## config.mk

```make
export PLATFORM = asap7
export DESIGN_NAME = fm_nco_modulator
export DESIGN_NICKNAME = d
export VERILOG_FILES = /design/src/rtl/fm_tx_pkg.sv /design/src/rtl/fm_nco_modulator_phase_acc.sv /design/src/rtl/fm_nco_modulator.sv
export SDC_FILE = /design/constraint.sdc
export NUM_CORES = 1
export LEC_CHECK = 0
export BUFFER_PORTS_ARGS = -buffer_cell BUFx3_ASAP7_75t_R
export CORE_ASPECT_RATIO = 1.4
export CORE_MARGIN = 2
export CORE_UTILIZATION = 60
export CORNER = TC
export CTS_BUF_LIST = BUFx8_ASAP7_75t_R
export CTS_CLUSTER_DIAMETER = 10
export DETAILED_ROUTE_END_ITERATION = 8
export PLACE_DENSITY_LB_ADDON = 0.08
export SLEW_MARGIN = 20
export SYNTH_ARGS = -nofsm -noshare
export SYNTH_HDL_FRONTEND = slang
export SYNTH_SLANG_ARGS = --single-unit
```

## constraint.sdc

```tcl
# times in ps, capacitances in fF
create_clock -name clk -period 505 [get_ports clk]
set_input_delay 25.25 -clock clk [delete_from_list [all_inputs] [get_ports clk]]
set_output_delay 25.25 -clock clk [all_outputs]
set_load 5 [all_outputs]
```

## src/rtl/fm_tx_pkg.sv

```systemverilog
// fm_tx_pkg: items shared by the FM transmit blocks.
//   DW_DEF / PW_DEF : default sample and phase/tuning-word widths
//   fm_state_e      : modulator FSM encoding (IDLE=0, WARMUP=1, RUN=2)
//   WARMUP_LEN      : clocks spent in WARMUP while the sample/frequency pipeline fills
package fm_tx_pkg;

  localparam int DW_DEF     = 8;
  localparam int PW_DEF     = 24;
  localparam int WARMUP_LEN = 2;

  typedef enum logic [1:0] {
    ST_IDLE   = 2'd0,
    ST_WARMUP = 2'd1,
    ST_RUN    = 2'd2
  } fm_state_e;

endpackage

```

## src/rtl/fm_nco_modulator_phase_acc.sv

```systemverilog
// fm_phase_acc: phase accumulator plus registered MSB output.
//   clk, rst    : clock, asynchronous active-high reset
//   clear       : zero the phase and the output bit
//   step        : phase <= phase + freq_word (mod 2^PW); msb_out follows the new MSB
//   mute        : force msb_out low without touching the phase
//   freq_word   : per-clock phase increment
//   phase       : accumulator value
//   msb_out     : registered MSB of the post-update phase
// Priority: clear > step > mute.
module fm_phase_acc #(
  parameter int PW = 24
) (
  input  logic          clk,
  input  logic          rst,
  input  logic          clear,
  input  logic          step,
  input  logic          mute,
  input  logic [PW-1:0] freq_word,
  output logic [PW-1:0] phase,
  output logic          msb_out
);

  logic [PW-1:0] phase_sum;

  // Natural PW-bit truncation gives the modulo-2^PW wrap.
  assign phase_sum = phase + freq_word;

  always_ff @(posedge clk or posedge rst) begin
    if (rst) begin
      phase   <= '0;
      msb_out <= 1'b0;
    end else if (clear) begin
      phase   <= '0;
      msb_out <= 1'b0;
    end else if (step) begin
      phase   <= phase_sum;
      msb_out <= phase_sum[PW-1];
    end else if (mute) begin
      msb_out <= 1'b0;
    end
  end

endmodule

```

## src/rtl/fm_nco_modulator.sv

```systemverilog
// fm_nco_modulator: FM square-wave carrier generator in the fast (dst) clock domain.
// Frequency word = carrier_word + (sign-extended sample << DEV_SHIFT), mod 2^PW;
// the accumulator MSB is the modulated 1-bit carrier.
//
// Ports:
//   clk          : fast clock (same as the CDC destination clock)
//   rst          : asynchronous active-high reset
//   enable       : run request
//   carrier_word : unsigned carrier tuning word (quasi-static)
//   sample       : signed audio sample from the CDC bus
//   fm_out       : modulated carrier (registered phase MSB)
//   phase        : accumulator value
//   sample_upd   : one-clock pulse when a new sample value enters the pipeline (RUN only)
//   running      : high in RUN
//   state_dbg    : current FSM state (fm_state_e encoding)
//
// Pipeline: stage 1 registers sample/carrier, stage 2 forms freq_word, stage 3
// steps the phase, so an input change is first used in the third clock after capture.
//
// Handshake: none. enable is a level; sample/carrier are sampled every clock.
//
// Build option: define FM_NCO_SLEW_EN to slew-limit freq_word toward its target
// by at most SLEW_STEP per clock (loaded directly on WARMUP entry).
module fm_nco_modulator
  import fm_tx_pkg::*;
#(
  parameter int DW        = DW_DEF,
  parameter int PW        = PW_DEF,
  parameter int DEV_SHIFT = 4,
  parameter int SLEW_STEP = 16
) (
  input  logic          clk,
  input  logic          rst,
  input  logic          enable,
  input  logic [PW-1:0] carrier_word,
  input  logic [DW-1:0] sample,
  output logic          fm_out,
  output logic [PW-1:0] phase,
  output logic          sample_upd,
  output logic          running,
  output logic [1:0]    state_dbg
);

  localparam int CW = (WARMUP_LEN > 1) ? $clog2(WARMUP_LEN) : 1;

  fm_state_e     state, state_nxt;
  logic [CW-1:0] warm_cnt, warm_cnt_nxt;
  logic          warm_entry;

  logic [DW-1:0] sample_q;
  logic [PW-1:0] carrier_q;
  logic [PW-1:0] dev_term;
  logic [PW-1:0] target;
  logic [PW-1:0] freq_word;

  // ---------------- FSM ----------------
  always_ff @(posedge clk or posedge rst) begin
    if (rst) begin
      state    <= ST_IDLE;
      warm_cnt <= '0;
    end else begin
      state    <= state_nxt;
      warm_cnt <= warm_cnt_nxt;
    end
  end

  always_comb begin
    state_nxt    = state;
    warm_cnt_nxt = warm_cnt;
    if (!enable) begin
      // Dropping enable returns to IDLE from any state.
      state_nxt = ST_IDLE;
    end else begin
      case (state)
        ST_IDLE: begin
          state_nxt    = ST_WARMUP;
          warm_cnt_nxt = CW'(WARMUP_LEN - 1);
        end
        ST_WARMUP: begin
          if (warm_cnt == '0) state_nxt = ST_RUN;
          else                warm_cnt_nxt = warm_cnt - CW'(1);
        end
        ST_RUN:  state_nxt = ST_RUN;
        default: state_nxt = ST_IDLE;
      endcase
    end
  end

  assign warm_entry = (state == ST_IDLE) && enable;
  assign running    = (state == ST_RUN);
  assign state_dbg  = state;

  // ---------------- Stage 1: capture ----------------
  // sample_upd is qualified by the next state, so an enable drop on the same
  // edge as a sample change suppresses the pulse.
  always_ff @(posedge clk or posedge rst) begin
    if (rst) begin
      sample_q   <= '0;
      carrier_q  <= '0;
      sample_upd <= 1'b0;
    end else begin
      sample_q   <= sample;
      carrier_q  <= carrier_word;
      sample_upd <= (state_nxt == ST_RUN) && (sample != sample_q);
    end
  end

  // ---------------- Stage 2: frequency word ----------------
  assign dev_term = {{(PW-DW){sample_q[DW-1]}}, sample_q} << DEV_SHIFT;
  assign target   = carrier_q + dev_term;

`ifdef FM_NCO_SLEW_EN
  localparam logic signed [PW:0] STEP_S = (PW+1)'(SLEW_STEP);
  logic signed [PW:0] diff;

  // One extra bit keeps the distance signed and free of wrap overshoot.
  assign diff = $signed({1'b0, target}) - $signed({1'b0, freq_word});

  always_ff @(posedge clk or posedge rst) begin
    if (rst)                freq_word <= '0;
    else if (warm_entry)    freq_word <= target;
    else if (diff > STEP_S) freq_word <= freq_word + PW'(SLEW_STEP);
    else if (diff < -STEP_S) freq_word <= freq_word - PW'(SLEW_STEP);
    else                    freq_word <= target;
  end
`else
  always_ff @(posedge clk or posedge rst) begin
    if (rst) freq_word <= '0;
    else     freq_word <= target;
  end
`endif

  // ---------------- Stage 3: accumulator ----------------
  fm_phase_acc #(
    .PW (PW)
  ) u_acc (
    .clk       (clk),
    .rst       (rst),
    .clear     (warm_entry),
    .step      (running && enable),
    .mute      (!enable),
    .freq_word (freq_word),
    .phase     (phase),
    .msb_out   (fm_out)
  );

endmodule

```

; ---- After elaboration in Yosys (flattened, before gate mapping)
; Index checks and enable logic that the tools add are counted.
[word_totals]
in_bits = 35
register_bits = 85
output_inout_bits = 29
elab_cells = 33
[op_classes]
reduce_logical = 7
mux = 10
n_addsub = 3
eq_ne = 5
[ops]
columns = operator, n
row1 = $add 24x24->24, 2
row2 = $mux 24, 2
row3 = $ne 8x8->1, 1
row4 = $pmux 2 s3, 1
row5 = $eq 2x2->1 const B, 2
row6 = $mux 1, 4
row7 = $mux 2, 2
row8 = $reduce_bool 2->1, 2
row9 = $logic_and 1x1->1, 3
row10 = $ne 3x1->1 const B, 1
row11 = $eq 2x1->1 const B, 1
row12 = $logic_not 2->1, 1
row13 = $pmux 1 s2, 1
row14 = $reduce_and 2->1, 1
row15 = $sub 1x1->1 const B, 1

; ---- Depth between registers and ports, before layout
[depth]
depth_word = 5
ltp_mapped = 10
ltp_nobuf = 9

; ---- Modules after synthesis
; Synthesis repeated with hierarchy kept, for this count alone.
[unflattened]
cells_unflattened = 647
area_unflattened_um2 = 88.661
[by_module_without_submodules]
columns = mod, cells_each, instances, area_per_inst_um2, seq_area_each_um2
row1 = fm_nco_modulator, 278, 1, 44.979, 22.745
row2 = fm_phase_acc, 369, 1, 43.682, 9.477

; ---- Worst setup path before layout
; OpenSTA, ideal clock, no wires.
[synth_timing]
path_kind = register to register
start = register u_acc.phase[1]
end = register u_acc.phase[20]
required_ps = 477.7
synth_period_minus_slack_ps = 386.0
setup_ps = 27.3
t_arrival_ps = 358.7
path_slack_ps = 119.0
path_buffers = 0
path_stages_with_launch = 10
path_cell_list = DFFASRHQNx1 -> INVx1 -> FAx1 -> MAJx2 -> OA211x2 -> OR4x1 -> AO21x1 -> AO21x1 -> AO22x1 -> NAND3x1
[synth_via]
elab_chain_cells = 3
[synth_lines]
columns = item, line_no
row1 = start: declaration, fm_nco_modulator_phase_acc.sv:19  ; output logic [PW-1:0] phase,
row2 = start signal: assignment, fm_nco_modulator_phase_acc.sv:36  ; phase <= phase_sum;
row3 = $add 24x24->24, fm_nco_modulator_phase_acc.sv:26  ; assign phase_sum = phase + freq_word;
row4 = $mux 24, fm_nco_modulator_phase_acc.sv:35  ; end else if (step) begin
row5 = $mux 24, fm_nco_modulator_phase_acc.sv:32  ; end else if (clear) begin
; Every way passes these cells. The select of a mux whose other input is x is not followed.
; A chain may end at the register's enable or synchronous reset.

; ---- Final worst setup path
[layout_timing]
start = register sample_q[0]
end = register freq_word[20]
[layout_via]
elab_chain_cells = 1
[layout_lines]
columns = item, line_no
row1 = start: declaration, fm_nco_modulator.sv:50  ; logic [DW-1:0] sample_q;
row2 = start signal: assignment, fm_nco_modulator.sv:102  ; sample_q <= sample;
row3 = $add 24x24->24, fm_nco_modulator.sv:110  ; assign target = carrier_q + dev_term;
row4 = via target[20], fm_nco_modulator.sv:53  ; logic [PW-1:0] target;
row5 = end signal: assignment, fm_nco_modulator.sv:129  ; else freq_word <= target;
row6 = end: declaration, fm_nco_modulator.sv:54  ; logic [PW-1:0] freq_word;
; The timed path passes the listed nets, and every way through them passes these cells.

==> metrics.md <==
| Metric | Value |
|---|---|
| Routed vias | about 6500 |
| Area of the core | between 100 and 150 um2 |
| Top post-synthesis cells by count | DFFASRHQNx1, INVx1, XOR2x2 |
| Crit path to | freq_word[20]$_DFF_PP0_ |
| DRC | 0 |
| Fin. Hold Viols | 0 |
| Fmax | between 2000 and 3000 MHz |
| Post-Route Utilization | about 75% |
| Data required, critical path | 542 ps |
| Share of cells above drive strength 1 | 41.7% |
| P per Cell Area | approximately 5400 nW/um2 |
| RSZ-0062 raised after global routing | no |
| DIE AREA | roughly 260 um2 |
| Fin crit share | between 70% and 80% |
| Largest net degree at the start of global routing | 54 |
| Status | completed |
| Most common cell in the netlist | DFFASRHQNx1 |
| #FFs+latches synth | between 80 and 90 |
| Synth Instances | slightly above 600 |
| Critical path class | register to register |
| Worst Path Max Fanout | 6 |
| H-tree depth | 3 |
| Grt ovf | 0 |
| CP cell instances | NOR2x1, FAx1, MAJx2, MAJx2, OA211x2, AND4x1, AND5x1, AO21x1, XNOR2x2 |
| Initial DRC Count | between 200 and 250 |
| PostCTS Resize Cnt | 0 |
| Global Route Usage Sum | 8.45% |
| Buf+Inv Stages, Crit Path | 0 |
| TNS Setup | 0 ps |
| Via-to-Cell Ratio | just under 7 |
| Seq/Total Area, Yosys | between 30% and 40% |
| Die Width | ~14 um |
| CTS tree | done |
| Fillers | 706 |
| Starting density of the core | between 60% and 70% |
| Clock Skews | roughly 4.8 ps |
| Number of library cell types mapped by synthesis | 44 |
| Yosys top cell by area | DFFASRHQNx1 |
| Buffers on Ports | 63 |
| # setup viols final | 0 |
| Ys async rst share | 100% |
| Minimum clock period after layout | between 300 and 400 ps |
| Placed wire-length estimate | 1.41 mm |
| CP max-delay cell | DFFASRHQNx1 |
| Crit start category | register |
| Post-CTS Setup Bufs | 0 |
| Multi-input gate area | 51.5 um2 |
| Critical path startpoint | sample_q[0]$_DFF_PP0_ |
| Clock Path Buffers | 2 |
| Lkg Pwr | 0.0800 uW |
| Register area | roughly 32 um2 |
| Clock Latency Late Sink | 57 ps |
| Slew margin rel. | around 27% |
| CTS Buf Count | 9 |
| Slew Limit Fails | 0 |
| Synthesized area | between 80 and 90 um2 |
| Hold slack final | about 2.0 ps |
| Clock sink count | between 80 and 90 |
| Maxcap violations | 0 |
| IO Pins | 64 |
| NumNets Final | roughly 870 |
| Worst-Margin Slew | approximately 230 ps |
| WL per Instance | a little over 2 um |
| Critical Path AT | ~430 ps |
| Setup slack, reg-to-reg | between 100 and 150 ps |
| HP Class | primary input to register |
| P&R area growth vs syn | 20.5% |
| Stages on the worst setup path | 9 |
| Crit end category | register |
| Proportion of netlist area held by the largest area contributor | 36.1% |
| Root Driver | BUFx8 |
| R2r endpoint | freq_word[20]$_DFF_PP0_ |
| R2R cell count | 9 |
| VDD IR max | 2.28 mV |
| Clock transition at path regs | 22 ps |
| Mapped Avg Cell Area | 0.143 um2 |
| Vias in the first global route | approximately 6300 |
| Placer Congestion | 0.578 |
| Overall power | around 590 uW |
| N_diodes | 0 |
| Final wirelength | around 1.9 mm |
| DR pass1 iterations | 4 |
| Yosys warning count | 1 |
| R2r startpoint | sample_q[0]$_DFF_PP0_ |
| Post-route ant nets | 0 |
| Delay-heaviest family, CP | simple AND/OR/NAND/NOR gates |
| Crit-path most repeated cell | MAJx2 |
| Area contributors post-synth | DFFASRHQNx1, XOR2x2, XNOR2x2, NAND2x1, INVx1 |
| Num rows | 52 |
| Die Y | about 18 um |
| Post-synth top flop | DFFASRHQNx1 |
| Delay of the slowest cell on the worst path | ~77 ps |
| First-pass GRT wire length | about 3.0 mm |
==> cell usage in the layout, fill, tap and decap left out, types with 3 or more instances in the layout <==
| master | count |
|---|---|
| AO22x1 | 7 |
| INVx1 | 64 |
| OAI21x1 | 16 |
| AOI22x1 | 3 |
| TIEHIx1 | 85 |
| NOR2x1 | 26 |
| OA21x2 | 21 |
| AND3x1 | 26 |
| MAJx2 | 18 |
| OR5x1 | 7 |
| AOI221x1 | 3 |
| NAND2x1 | 34 |
| OA222x2 | 3 |
| AO221x1 | 10 |
| AND5x1 | 5 |
| OA22x2 | 7 |
| OA211x2 | 14 |
| OR3x1 | 24 |
| NOR3x1 | 7 |
| AO32x1 | 3 |
| OR4x1 | 17 |
| AOI21x1 | 6 |
| DFFASRHQNx1 | 85 |
| BUFx3 | 66 |
| XOR2x2 | 37 |
| XNOR2x2 | 33 |
| OR2x2 | 14 |
| AO21x1 | 28 |
| AND4x1 | 16 |
| NAND3x1 | 6 |
| BUFx8 | 9 |
| BUFx2 | 79 |
| OAI22x1 | 5 |
| AO211x2 | 3 |
| AND2x2 | 32 |
==> registers in the layout, indices dropped and copies added, names as in the netlist <==
name,cells
u_acc.phase,24
u_acc.msb_out,1
freq_word,24
sample_upd,1
sample_q,8
state_dbg,2
carrier_q,24
warm_cnt,1
==> timing repair <==
action | CTS | global route
hold buffers | 68 | 11
endpoints found under the setup margin | 0 | 0
endpoints found under the hold margin | 34 | 11
==> power breakdown <==
group,switching [uW],internal [uW]
registers,35.6,173
clock network,84.4,70.4
logic,114,108
==> layout make-up <==
cell class / instances / share of cell area (%)
Clock inverter: 7 / 1.08
Tap cell: 104 / 2.82
Tie cell: 85 / 3.45
Timing Repair Buffer: 145 / 10.7
Clock buffer: 9 / 1.46
Multi-Input combinational cell: 441 / 47.9
Sequential cell: 85 / 29.9
Inverter: 65 / 2.65
==> layer usage <==
metal	track usage, %	vias to the layer above	wire length [um]
M1	-	2504	-
M2	14.6	3580	573
M3	21.4	333	1130
M4	2.14	54	131
M5	2.03	0	52
M6	0	0	0
M7	0	-	0
==> cell families after synthesis <==
group / after synthesis / synth area share [%]
simple gates: 215 / 23.1
compound gates: 134 / 18.5
buf+inv: 96 / 6.16
flops: 85 / 36.1
xor+xnor: 72 / 13.0
fa+ha+maj: 20 / 3.10
other cells: 1 / 0.0490
==> worst min-delay path, delay by kind of cell <==
kind | cells | cell delay (ps)
buffers and inverters | 3 | 50
==> how the worst min path moves through the flow <==
| stage | startpoint | to | slack (ps) | cells after the start |
|---|---|---|---|---|
| 6_report | sample[3] | sample_q[3]$_DFF_PP0_ | 2 | 3 |
| 5_1_grt | carrier_word[17] | carrier_q[17]$_DFF_PP0_ | 0.006 | 3 |
| 4_1_cts | carrier_word[18] | carrier_q[18]$_DFF_PP0_ | 0.03 | 3 |
| 3_5_place_dp | carrier_word[7] | carrier_q[7]$_DFF_PP0_ | 29 | 1 |
| 3_3_place_gp | carrier_word[12] | carrier_q[12]$_DFF_PP0_ | 29 | 1 |
| 2_1_floorplan | carrier_word[0] | carrier_q[0]$_DFF_PP0_ | 15 | 0 |
==> through the flow <==
stage	worst slack, ps	cells	cell area [um2]
after floorplan	119	707	93.0
after global placement	130	846	99.1
after detailed placement	126	846	99.1
after CTS	119	930	107
after global routing	107	941	108
final	116	941	108
(Power assumes the default switching activity.)
